[src/rtl/pcs_pkg.sv]
// Shared PCS definitions: block/header geometry, gearbox sequence length
// and the per-cycle operation classification used by the TX gearbox.
package pcs_pkg;

    localparam int PCS_BLK_W  = 66;
    localparam int PCS_HDR_W  = 2;
    localparam int PCS_PAY_W  = PCS_BLK_W - PCS_HDR_W;
    localparam int PCS_GB_SEQ = 33;
    localparam int PCS_K_W    = 6;

    localparam logic [PCS_HDR_W-1:0] PCS_HDR_DATA = 2'b01;
    localparam logic [PCS_HDR_W-1:0] PCS_HDR_CTRL = 2'b10;

    typedef logic [PCS_K_W-1:0] pcs_phase_t;

    // Phase at which the residual register holds a full word and must drain.
    localparam pcs_phase_t PCS_DRAIN_K = pcs_phase_t'(PCS_GB_SEQ - 1);

    typedef enum logic [1:0] {
        GB_HOLD,
        GB_IDLE,
        GB_ACCEPT,
        GB_DRAIN
    } pcs_gb_op_t;

    function automatic pcs_phase_t pcs_phase_inc(input pcs_phase_t k);
        return k + pcs_phase_t'(1);
    endfunction

endpackage

[src/rtl/pcs_sat_counter.sv]
// Saturating event counter with synchronous clear; holds at all-ones.
module pcs_sat_counter #(
    parameter int CNT_W = 8
) (
    input  logic             clk,
    input  logic             clr,
    input  logic             inc,
    output logic [CNT_W-1:0] count
);

    always_ff @(posedge clk) begin
        if (clr) begin
            count <= '0;
        end else if (inc && (count != {CNT_W{1'b1}})) begin
            count <= count + CNT_W'(1);
        end
    end

endmodule

[src/rtl/pcs_tx_gearbox_66_64.sv]
// TX 66b->64b gearbox: packs header+payload blocks into a 64-bit PMA stream,
// draining the residual every 33rd enabled cycle. Optional macro PCS_TXGB_ERRCNT_EN
// adds a saturating violation counter on err_cnt.
module pcs_tx_gearbox_66_64
    import pcs_pkg::*;
#(
    parameter int OUT_W = 64,
    parameter int CNT_W = 8
) (
    input  logic                 clk,
    input  logic                 reset_n,
    input  logic                 in_enable,
    input  logic                 in_pop,
    input  logic [PCS_HDR_W-1:0] in_header,
    input  logic [PCS_PAY_W-1:0] in_data,
    output logic                 in_ready,
    output logic [OUT_W-1:0]     out_data,
    output logic                 out_valid,
    output logic                 err,
    output logic [CNT_W-1:0]     err_cnt
);

    // A shifted block never reaches bit 2*OUT_W since k <= 31 whenever a block is accepted.
    localparam int CAT_W = 2 * OUT_W;

    generate
        if (OUT_W != 64) begin : g_out_w_check
            $error("pcs_tx_gearbox_66_64 supports only OUT_W = 64");
        end
    endgenerate

    pcs_phase_t           k;
    pcs_phase_t           k_next;
    logic [OUT_W-1:0]     res;
    logic [PCS_BLK_W-1:0] blk;
    logic [CAT_W-1:0]     cat;
    pcs_gb_op_t           op;
    logic                 violation;

    assign blk       = {in_data, in_header};
    assign cat       = ({{(CAT_W - PCS_BLK_W){1'b0}}, blk} << {k, 1'b0})
                     | {{(CAT_W - OUT_W){1'b0}}, res};
    assign violation = in_enable & in_pop & ~in_ready;

    always_comb begin
        op = GB_HOLD;
        if (in_enable) begin
            if (!in_ready) begin
                op = GB_DRAIN;
            end else if (in_pop) begin
                op = GB_ACCEPT;
            end else begin
                op = GB_IDLE;
            end
        end
    end

    always_comb begin
        k_next = k;
        unique case (op)
            GB_ACCEPT: k_next = pcs_phase_inc(k);
            GB_DRAIN:  k_next = '0;
            default:   k_next = k;
        endcase
    end

    always_ff @(posedge clk) begin
        if (!reset_n) begin
            k         <= '0;
            res       <= '0;
            in_ready  <= 1'b1;
            out_data  <= '0;
            out_valid <= 1'b0;
            err       <= 1'b0;
        end else begin
            k        <= k_next;
            // Registered look-ahead: the drain cycle is announced one cycle early.
            in_ready <= (k_next != PCS_DRAIN_K);
            if (violation) begin
                err <= 1'b1;
            end
            unique case (op)
                GB_ACCEPT: begin
                    out_data  <= cat[OUT_W-1:0];
                    res       <= cat[CAT_W-1:OUT_W];
                    out_valid <= 1'b1;
                end
                GB_DRAIN: begin
                    out_data  <= res;
                    res       <= '0;
                    out_valid <= 1'b1;
                end
                default: begin
                    out_valid <= 1'b0;
                end
            endcase
        end
    end

`ifdef PCS_TXGB_ERRCNT_EN
    pcs_sat_counter #(
        .CNT_W(CNT_W)
    ) u_err_cnt (
        .clk  (clk),
        .clr  (~reset_n),
        .inc  (violation),
        .count(err_cnt)
    );
`else
    assign err_cnt = '0;
`endif

endmodule

[config.mk]
export PLATFORM = ihp-sg13g2
export DESIGN_NAME = pcs_tx_gearbox_66_64
export DESIGN_NICKNAME = d
export VERILOG_FILES = /design/src/rtl/pcs_pkg.sv /design/src/rtl/pcs_sat_counter.sv /design/src/rtl/pcs_tx_gearbox_66_64.sv
export SDC_FILE = /design/constraint.sdc
export NUM_CORES = 1
export LEC_CHECK = 0
export BUFFER_PORTS_ARGS = -buffer_cell sg13g2_buf_2
export CAP_MARGIN = 25
export CORE_ASPECT_RATIO = 1.4
export CORE_UTILIZATION = 40
export DETAILED_ROUTE_END_ITERATION = 10
export GPL_TIMING_DRIVEN = 0
export SETUP_SLACK_MARGIN = 0.4
export SLEW_MARGIN = 5
export SYNTH_ARGS = -nofsm -noshare
export SYNTH_HDL_FRONTEND = slang
export SYNTH_SLANG_ARGS = --single-unit
[constraint.sdc]
create_clock -name clk -period 1.65 [get_ports clk]
set_clock_uncertainty 0.2 [all_clocks]
set_input_delay 0 -clock clk [delete_from_list [all_inputs] [get_ports clk]]
set_output_delay 0 -clock clk [all_outputs]
set_load 0.02 [all_outputs]
Word level (Yosys, flattened, before mapping)
Cells that the tools add are included.
{"block": "totals", "mem_count": 0, "ff_bits": 137, "latch_bits": 0, "mem_bits_ro": 0, "ramBits": 0, "out_inout_bits": 75, "inputBits": 70}
{"block": "classes", "bitwise": 4, "div_mod_pow": 0, "n_reduce_logical": 2, "magnitude_cmp": 0, "mux": 7, "n_shift": 1, "add_sub_neg": 1, "mul": 0, "n_eq_ne": 3}
{"op": "case mux 64 bit (2 select lines)", "n": 2}
{"op": "bitwise OR 128 x 64 -> 128 bit", "n": 1}
{"op": "left shift 66 x 7 -> 128 bit", "n": 1}
{"op": "case mux 6 bit (2 select lines)", "n": 1}
{"op": "adder 6 x 1 -> 6 bit (second input constant)", "n": 1}
{"op": "two-way mux 2 bit", "n": 3}
{"op": "!= test 6 bit (second input constant)", "n": 1}
{"op": "equality test 2 bit (second input constant)", "n": 2}
{"op": "AND 1 bit", "n": 2}
{"op": "nonzero test 2 bit", "n": 1}
{"op": "OR reduction 2 bit", "n": 1}
{"op": "two-way mux 1 bit", "n": 1}
{"op": "inverter 1 bit", "n": 1}

Longest topological paths before layout
Gate-level depths: netlist (run 1).
{"block": "depth", "depth_word": 6, "mapped_depth": 10, "ltp_nobuf": 6}

Least setup slack after synthesis (run 1)
OpenSTA, ideal clock, no wires.
{"block": "synth_path", "kind": "register to register", "from": "reg k[0]", "to": "reg out_data[54]", "setup_ns": 0.128, "slack_ns": 0.116, "stages_incl_launch_ff": 10, "synth_period_minus_slack_ns": 1.534, "arrival_ns": 1.206, "path_cell_list": "dfrbpq_1 > buf_16 > buf_16 > mux4_1 > buf_4 > mux4_1 > a221oi_1 > inv_1 > a21oi_1 > a21oi_1"}
{"block": "synth_between", "elab_chain_len": 3}
{"element": "start, declared", "line": "pcs_tx_gearbox_66_64.sv:32", "source": "pcs_phase_t k;"}
{"element": "start signal, assigned", "line": "pcs_tx_gearbox_66_64.sv:76", "source": "k <= k_next;"}
{"element": "left shift 66 x 7 -> 128 bit", "line": "pcs_tx_gearbox_66_64.sv:41", "source": "assign cat = ({{(CAT_W - PCS_BLK_W){1'b0}}, blk} << {k, 1'b0})"}
{"element": "bitwise OR 128 x 64 -> 128 bit", "line": "pcs_tx_gearbox_66_64.sv:42", "source": "| {{(CAT_W - OUT_W){1'b0}}, res};"}
{"element": "case mux 64 bit (2 select lines)", "line": "pcs_tx_gearbox_66_64.sv:82", "source": "unique case (op)"}
{"element": "end signal, assigned", "line": "pcs_tx_gearbox_66_64.sv:84", "source": "out_data <= cat[OUT_W-1:0];"}
{"element": "end signal, assigned", "line": "pcs_tx_gearbox_66_64.sv:89", "source": "out_data <= res;"}
{"element": "end, declared", "line": "pcs_tx_gearbox_66_64.sv:17", "source": "output logic [OUT_W-1:0] out_data,"}
Every way passes these cells.
A chain may end at the register's enable or synchronous reset.

Worst setup path in the final report (run 1)
{"block": "layout_path", "from": "reg k[0]", "to": "reg res[33]"}
{"block": "layout_between", "elab_chain_len": 3}
{"element": "left shift 66 x 7 -> 128 bit", "line": "pcs_tx_gearbox_66_64.sv:41"}
{"element": "bitwise OR 128 x 64 -> 128 bit", "line": "pcs_tx_gearbox_66_64.sv:42"}
{"element": "case mux 64 bit (2 select lines)", "line": "pcs_tx_gearbox_66_64.sv:82"}
{"element": "end signal, assigned", "line": "pcs_tx_gearbox_66_64.sv:85", "source": "res <= cat[CAT_W-1:OUT_W];"}
{"element": "end, declared", "line": "pcs_tx_gearbox_66_64.sv:34", "source": "logic [OUT_W-1:0] res;"}
Every way passes these cells.

==> results of run 1 <==
kinds of logic (layout without fill, tap and decap cells):
group           count (synthesis)  after routing  synth area share, %
flops                         137            137                 32.7
other cells                     2            145               0.0707
buf+inv                       164            756                 8.31
simple gates                  401            401                 16.5
compound gates                406            406                 20.4
mux                           176            176                 21.8
xor+xnor                        3              3                0.212
cells in the final DEF (no fill, tap or decap), types with 9 or more instances in the layout:
cell and instances:
a21oi_1 50, nand2_2 22, inv_1 22, a221oi_1 57, nor2_1 68, mux4_1 64, buf_8 117, mux2_1 60
a21o_1 13, nor2_2 39, nand2b_1 22, a21oi_2 87, and2_1 29, nor3_1 13, mux2_2 52, nor3_2 15
tiehi 137, nand2_1 102, nand3_1 32, or2_1 9, inv_2 9, dfrbpq_1 134, buf_2 251, a22oi_1 68
buf_16 76, o21ai_1 130, dlygate4sd3_1 12, buf_4 53, buf_1 213
critical path: cells and delay by family (launching register included):
family | cells | cell delay (ns)
AOI/OAI and AO/OA | 2 | 0.26
buffers and inverters | 6 | 0.46
DFF | 1 | 0.20
muxes | 2 | 0.47
and+or+nand+nor | 2 | 0.20
what timing repair did:
action	CTS	global route
setup buffers	218	65
resized for setup	517	137
endpoints found under the hold margin	79	16
endpoints found under the setup margin	136	136
pin swaps	184	109
power by group:
group | switching (mW) | internal [mW] | total (mW)
logic | 1.16 | 1.15 | 2.31
registers | 0.0407 | 4.64 | 4.68
clock network | 1.29 | 2.89 | 4.18
total | 2.49 | 8.68 | 11.2
registers in the layout, summed over array words and instances (netlist names):
name and cells:
out_data 64, res 64, k 6, err 1, in_ready 1, out_valid 1
path summary, 6_finish.rpt:
kind                                 from       to  depth (start not counted)
worst min register to register        err      err                          2
worst max-delay path                 k[0]  res[33]                         12
worst min-delay path            in_enable     k[1]                          5
worst max register to register       k[0]  res[33]                         12
per-stage QoR:
step                cells  cell area (um2)
floorplan            1432            21700
global placement     1562            22900
detailed placement   1671            23700
CTS                  1959            30600
global route         2024            32000
finish               2024            32000
routing by layer:
layer	vias up	part of all wire (%)	GRT usage [%]
Metal5	-	2.7	0.254
Metal1	6282	-	-
Metal2	6971	40	35.1
Metal4	458	21	7.32
Metal3	1735	37	22.7
layout make-up:
class,instances,share of cell area (%)
Tie cell,145,3.29
Timing Repair Buffer,534,22.3
Clock buffer,49,4.70
Multi-Input combinational cell,986,40.6
Buffer,139,7.40
Clock inverter,9,0.153
Inverter,25,0.528
Sequential cell,137,21.0
==> metrics.txt, run 1 <==
Tcrit/Tclk final 118%; Max Root-Sink Buffers 3; FP Rows 70; worst-margin pin slew 0.335 ns; final setup fails 120; Post-synth top cells dfrbpq_1 (137), a21oi_1 (134), o21ai_1 (130); initial antenna violation count 0; layout cell share with drive strength beyond 1 36.9%; leading area contributor after synthesis dfrbpq_1; Crit Path Max Fanout 8; vias in the first global route 14,088; latest clock arrival within the worst-skew pair 0.41 ns; n_diodes 0; GPL Wtd Cong 0.742; area of the multi-input gates 13,000 um2; CP arrival 2.03 ns; cts hold-fix bufs 12; routed wl Metal4 18,400 um; CTS tree done; leak pwr 1510 nW; leading register cell type out of synthesis dfrbpq_1; crit path cell chain buf_16 > buf_16 > buf_16 > buf_16 > buf_16 > mux4_1 > buf_1 > mux2_2 > a22oi_1 > nor3_1 > a221oi_1 > nand2_1; Overall Power 11.2 mW; syn_area_per_cell 15.9 um2; setup TNS -20.80 ns; WP data required 1.72 ns; GR Overflow Total 0; GRT Overall Usage 15.9%; final setup margin -0.304 ns; first-pass GRT wire length 118,000 um; CP startpoint kind flop; worst vdd ir 10.5 mV; Die Area 68,600 um2; failing checks DRC, hold timing, fanout limit, setup timing; outcome finished with violations; CP Class reg -> reg; Hold Vio Cnt, Final 15; Ys Warns 1; H-tree depth 5; DPL Wire Length 63,400 um; Final ANT Viol Nets 0; Total Nets Final 2,087; Slew Viols, Final 0; RSZ-0062 raised after global routing true; Vias/cell 7.63; Synth Register Bits 137; Place WS -1.03 ns; max-cap violations 0; DRC 1; routed length on Metal2 35,500 um; cells taking the most area after synthesis dfrbpq_1 (33%), mux4_1 (12%), mux2_1 (9.8%); DR WL/cell 44.3 um; WL Metal3 33,300 um; DR vias 15,446; pins over their fanout limit 1; largest net degree at the start of global routing 17; clock-pin transition on the worst setup and hold timing paths 0.03 ns; Critical Path Most Common Cell buf_16; min Tclk post-route 1.95 ns; core area 50,500 um2; Critical Path Sink Type flop; count of mapped cells out of synthesis 1,289; iteration-0 DRC count of the detailed router 2,534; Max Freq 0.512 GHz; Die X 226 um; Max-Slew Margin vs Limit 86.6%; slowest library cell on the worst path mux4_1; WL final 89,600 um; filler instances 2,374; Seq/Total Area, Yosys 32.7%; setup slack, reg-to-reg -0.30 ns; Die H 303 um; Initial Util 40.6%; Crit path largest cell delay 0.28 ns; Core Util, Final 63.3%; # Taps 0; TritonCTS buffer count 49; area grow syn2layout 55.8%; Clock Sink Count 137; first-pass iteration count of the detailed router 11; port buffer count 130; Synth cell types 38; Post-Synthesis Cell Area 20,500 um2; Hold WS -0.211 ns; # IOs 145; most numerous cell in the Yosys netlist dfrbpq_1; root buf cell buf_8; Register Area 6720 um2; PD cells 349 nW/um2; Min-Delay Path Class in -> reg; Synth top area share 32.7%
Power figures use the tool's default switching activity.
==> run 2: changes to the inputs <==
--- a/config.mk
+++ b/config.mk
@@ -11,7 +11,6 @@
 export CORE_UTILIZATION = 40
 export DETAILED_ROUTE_END_ITERATION = 10
 export GPL_TIMING_DRIVEN = 0
-export SETUP_SLACK_MARGIN = 0.4
 export SLEW_MARGIN = 5
 export SYNTH_ARGS = -nofsm -noshare
 export SYNTH_HDL_FRONTEND = slang
==> run 2 against run 1 <==
The flow finishes with violations (fanout limit, setup timing). Wire length down 5.0%. Flip-flop and latch count unchanged. Sequential share of layout area up 1.2 points. Via count down 2.5%. Largest power group unchanged.
==> metrics.txt, run 2 (synthesized netlist as in run 1, its figures left out) <==
outcome finished with violations; failing checks fanout limit, setup timing; filler instances 2,522 (+6.2%); DR vias 15,056 (-2.5%); placed cells 1,671 (unchanged); Die Area 68,600 um2 (unchanged); root buf cell buf_8; depth of the worst register-to-register path 9 (-3); WP data required 1.71 ns (about the same); iteration-0 DRC count of the detailed router 2,224 (-12%); clock-pin transition on the worst setup and hold timing paths 0.03 ns (about the same); TritonCTS buffer count 49 (unchanged); Final ANT Viol Nets 0 (unchanged); Tcrit/Tclk final 118% (-0.60 points); max-cap violations 0 (unchanged); Max Freq 0.514 GHz (+0.51%); RSZ-0062 raised after global routing true; area grow syn2layout 47.7%; slowest library cell on the worst path nor2_1; commonest cells after routing, fill and taps aside buf_2 (251), buf_1 (197), tiehi (137), dfrbpq_1 (134), o21ai_1 (130); DRC 0 (-1); Max-Slew Margin vs Limit 79.3% (-7.3 points); Worst path depth 9 (-3); non-filler cells, final 1,975 (-2.4%); Crit path max-delay family simple AND/OR/NAND/NOR gates; min Tclk post-route 1.94 ns (-0.00986 ns); CTS tree done; initial antenna violation count 0 (unchanged); DPL Wire Length 63,500 um (+0.19%); WL final 85,200 um (-5.0%); n_diodes 0 (unchanged); Reg2Reg Launch Point k[4]; Clock Sink Count 137 (unchanged); core area 50,500 um2 (unchanged); biggest regs out_data x64, res x64, k x6; Critical Path Sink Type flop; setup slack, reg-to-reg -0.29 ns (about the same); GR Overflow Total 0 (unchanged); CP arrival 2.00 ns (-0.03 ns); pins over their fanout limit 1 (unchanged); H-tree depth 5 (unchanged); DR WL/cell 43.1 um (-2.6%); Total Nets Final 2,038 (-2.3%); Place WS -0.974 ns (+0.0536 ns); vias in the first global route 13,907 (-1.3%); final setup margin -0.294 ns (+0.00986 ns); most common cell after layout, fill and taps aside buf_2; Max Root-Sink Buffers 3 (unchanged); final setup fails 116 (-3.3%); Min-Delay Path Class in -> reg; latest clock arrival within the worst-skew pair 0.39 ns (-0.02 ns); crit path cell chain buf_2 > buf_4 > or2_1 > buf_2 > nor2_1 > a21o_1 > a221oi_1 > o21ai_1 > and2_1; leak pwr 1560 nW (+3.0%); Hold WS 0.0944 ns (+0.305 ns); worst setup path startpoint k[4]; GPL Wtd Cong 0.766 (+3.1%); GRT Overall Usage 15.5% (-0.36 points); CP startpoint kind flop; port buffer count 130 (unchanged); first-pass GRT wire length 116,000 um (-2.1%); largest net degree at the start of global routing 17 (unchanged); PD cells 360 nW/um2 (+3.0%); Slew Viols, Final 0 (unchanged); Critical Path End res[19]; # Taps 0 (unchanged); Hold Vio Cnt, Final 0 (-15); Critical Path Most Common Cell buf_2; layout cell share with drive strength beyond 1 33.7% (-3.2 points); Die X 226 um (unchanged); Initial Util 40.6% (unchanged); worst path bufs/invs 3 (-3); CP Class reg -> reg; # IOs 145 (unchanged); first-pass iteration count of the detailed router 9 (-2); Vias/cell 7.62 (-0.11%); Die H 303 um (unchanged); capturing point of the worst reg2reg path res[19]; Crit path largest cell delay 0.43 ns (+0.15 ns); worst vdd ir 6.52 mV (-38%); worst-margin pin slew 0.518 ns (+0.183 ns); Crit Path Max Fanout 8 (unchanged); FP Rows 70 (unchanged)
[run 2: cell count changes in the layout (fill, tap and decap cells not counted), moves of 8 or more]
cell / before / now
a21oi_1: 50 / 74
nor2_2: 39 / 29
buf_1: 213 / 197
buf_4: 53 / 44
nand2_2: 22 / 14
buf_16: 76 / 47
nand2_1: 102 / 110
nor2_1: 68 / 78
a21oi_2: 87 / 63
[run 2: per-layer routing]
metal	global-route usage [%]	wire length, um	up-vias
Metal1	-	-	6166
Metal2	34.8	32800	6770
Metal3	22.2	32300	1670
Metal4	6.85	17800	450
Metal5	0.0862	2170	-
[run 2: stage by stage]
stage	util (%)	instance area, um2	TNS, ns	total power [mW]
CTS	58.1	29400	-11.66	10.7
finish	60.0	30300	-16.64	10.9
global placement	45.0	22700	-10.06	6.10
detailed placement	46.5	23500	-88.33	6.16
floorplan	-	21600	0	5.57
global route	60.0	30300	-21.84	11.2
[run 2: layout make-up]
cell class | instances | area [um2] | area share, %
Inverter | 25 | 176 | 0.581
Multi-Input combinational cell | 986 | 12800 | 42.3
Sequential cell | 137 | 6720 | 22.2
Clock buffer | 49 | 1500 | 4.96
Clock inverter | 9 | 49.0 | 0.162
Buffer | 133 | 1900 | 6.26
Tie cell | 145 | 1050 | 3.47
Timing Repair Buffer | 491 | 6110 | 20.1
[run 2: worst min-delay path by stage]
stage                      startpoint        end  slack (ns)  cells after the start
after floorplan             out_valid  out_valid      -0.008                      0
after global placement         in_pop        err        0.03                      3
after detailed placement       in_pop        err        0.03                      3
after CTS                 in_data[53]    res[53]        0.02                      6
after global routing       in_data[5]    res[39]        0.09                      5
final                      in_data[2]     res[6]        0.09                      7
[run 2: timing repair]
action / CTS / global route
setup buffers: 183 / 61
hold buffers: 18 / 0
gates resized for setup: 422 / 134
pin swaps: 164 / 111
hold endpoints to repair: 63 / 0
endpoints found under the setup margin: 136 / 131
[run 2: worst register-to-register path: cells and delay by family, from the launching register on]
family / cells / stage delay [ns]
simple gates: 3 / 0.66
compound gates: 3 / 0.44
buf+inv: 3 / 0.35
flops: 1 / 0.19
[run 2: report_power, final]
| group | total [mW] | switching [mW] | internal, mW |
|---|---|---|---|
| Combinational | 2.09 | 1.10 | 0.990 |
| Sequential | 4.68 | 0.0397 | 4.64 |
| Clock | 4.14 | 1.25 | 2.89 |
| Total | 10.9 | 2.39 | 8.51 |
==> run 3: changes to the inputs <==
--- a/config.mk
+++ b/config.mk
@@ -7,7 +7,7 @@
 export LEC_CHECK = 0
 export BUFFER_PORTS_ARGS = -buffer_cell sg13g2_buf_2
 export CAP_MARGIN = 25
-export CORE_ASPECT_RATIO = 1.4
+export CORE_ASPECT_RATIO = 2
 export CORE_UTILIZATION = 40
 export DETAILED_ROUTE_END_ITERATION = 10
 export GPL_TIMING_DRIVEN = 0
==> run 3 against run 2 <==
The flow still finishes with violations (fanout limit, setup timing). Hold slack worse by 0.011 ns. Maximum frequency up 2.5%. Global-route usage up 0.71 points. Via count up 3.9%. Critical endpoint is now res[58].
==> metrics.txt, run 3 (synthesized netlist as in run 1, its figures left out) <==
outcome finished with violations; failing checks fanout limit, setup timing; CTS tree done; setup slack, reg-to-reg -0.25 ns (+0.05 ns); Max Freq 0.527 GHz (+2.5%); Tcrit/Tclk final 115% (-2.8 points); Crit Path Max Fanout 7 (-1); GPL Wtd Cong 0.697 (-8.9%); Max-Slew Margin vs Limit 81.2% (+1.8 points); slowest library cell on the worst path mux4_1; Final ANT Viol Nets 0 (unchanged); # Taps 0 (unchanged); DRC 0 (unchanged); Initial Util 40.4% (-0.16 points); PD cells 402 nW/um2 (+12%); Reg2Reg Launch Point k[0]; Worst Hold Launch res[5]; Core Util, Final 62.4% (+2.4 points); CP Class reg -> reg; RSZ-0062 raised after global routing true; most common cell after layout, fill and taps aside buf_2; first-pass iteration count of the detailed router 11 (+2); GRT Overall Usage 16.2% (+0.71 points); min Tclk post-route 1.90 ns (-0.0467 ns); Die Area 69,300 um2 (+1.1%); # IOs 145 (unchanged); vias in the first global route 13,533 (-2.7%); n_diodes 0 (unchanged); final setup margin -0.247 ns (+0.0467 ns); Crit path largest cell delay 0.26 ns (-0.17 ns); port buffer count 130 (unchanged); largest net degree at the start of global routing 17 (unchanged); initial antenna violation count 0 (unchanged); Max Root-Sink Buffers 3 (unchanged); DR vias 15,642 (+3.9%); depth of the worst register-to-register path 12 (+3); Worst Hold Path EP res[5]; max-cap violations 0 (unchanged); Die H 355 um (+17%); WL final 93,000 um (+9.2%); crit path cell chain buf_16 > buf_16 > buf_16 > buf_2 > buf_8 > mux4_1 > a22oi_1 > or2_1 > nand3_1 > buf_4 > and2_1 > or3_1; setup TNS -15.46 ns (+1.18 ns); FP Rows 84 (+20%); root buf cell buf_16; biggest regs out_data x64, res x64, k x6; commonest cells after routing, fill and taps aside buf_2 (236), buf_1 (206), tiehi (137), dfrbpq_1 (133), o21ai_1 (130); Clock Sink Count 137 (unchanged); final setup fails 113 (-2.6%); Total Nets Final 2,065 (+1.3%); Die X 195 um (-14%); Critical Path Sink Type flop; DR WL/cell 46.4 um (+7.7%); area grow syn2layout 54.3%; Hold Vio Cnt, Final 0 (unchanged); Vias/cell 7.81 (+2.5%); Slew Viols, Final 0 (unchanged); iteration-0 DRC count of the detailed router 2,243 (+0.85%); CP startpoint kind flop; pins over their fanout limit 1 (unchanged); latest clock arrival within the worst-skew pair 0.29 ns (-0.10 ns); DPL Wire Length 68,200 um (+7.3%); Min-Delay Path Class reg -> reg; Overall Power 12.7 mW (+17%); CP arrival 1.88 ns (-0.12 ns); core area 50,800 um2 (+0.40%); layout cell share with drive strength beyond 1 34.0% (+0.30 points); H-tree depth 5 (unchanged); Critical Path Most Common Cell buf_16; TritonCTS buffer count 49 (unchanged); capturing point of the worst reg2reg path res[58]; hold path depth 2 (-5); leak pwr 1530 nW (-1.8%); worst setup path startpoint k[0]; clock-pin transition on the worst setup and hold timing paths 0.02 ns (about the same); WP data required 1.63 ns (-0.08 ns); first-pass GRT wire length 119,000 um (+2.4%); worst-margin pin slew 0.472 ns (-0.0458 ns); worst vdd ir 7.65 mV (+17%); GR Overflow Total 0 (unchanged)
-- run 3: how the worst max path moves through the flow --
stage | end | cells after the start
after global routing | res[42] | 11
after floorplan | out_data[54] | 9
after detailed placement | res[12] | 12
after global placement | res[12] | 9
after CTS | res[12] | 13
final | res[58] | 12
-- run 3: repair_timing --
item	in CTS	in global routing
setup buffers	154	120
pin swaps	114	139
resized for setup	387	209
hold buffers	17	0
cloned	0	0
endpoints found under the setup margin	136	132
hold endpoints to repair	43	0
-- run 3: where the power goes --
group          internal [mW]  total, mW  switching (mW)
clock                   4.31       5.85            1.54
combinational           1.04       2.21            1.16
sequential              4.64       4.68          0.0388
-- run 3: final cells by class --
type | count | area, um2
sequential | 137 | 6720
fill | 2443 | 19100
timing repair buffer | 514 | 6600
multi-input combinational | 986 | 12800
clock buffer | 49 | 2220
tie | 145 | 1050
inverter | 25 | 165
clock inverter | 9 | 49.0
buffer | 137 | 2090
-- run 3: worst max-delay path: cells and delay by family, from the launching register on --
kind            cells  cell delay (ns)
buf+inv             6             0.49
simple gates        4             0.44
mux                 1             0.26
flops               1             0.20
compound gates      1             0.19
-- run 3: metrics by stage --
stage / worst slack [ns] / std cells / hold slack, ns / area [um2]
3_3_place_gp: -0.410 / 1562 / 0.0300 / 22700
3_5_place_dp: -1.10 / 1671 / 0.0342 / 23500
5_1_grt: -0.300 / 2002 / 0.0413 / 31700
2_1_floorplan: 0.116 / 1432 / -0.00820 / 21600
6_report: -0.247 / 2002 / 0.0833 / 31700
4_1_cts: -0.112 / 1897 / 0.0145 / 29500
-- run 3: per-layer routing --
layer   global-route usage, %  wire length, um
Metal5                      0             2100
Metal4                   10.9            24000
Metal3                   19.0            29900
Metal2                   38.5            37000
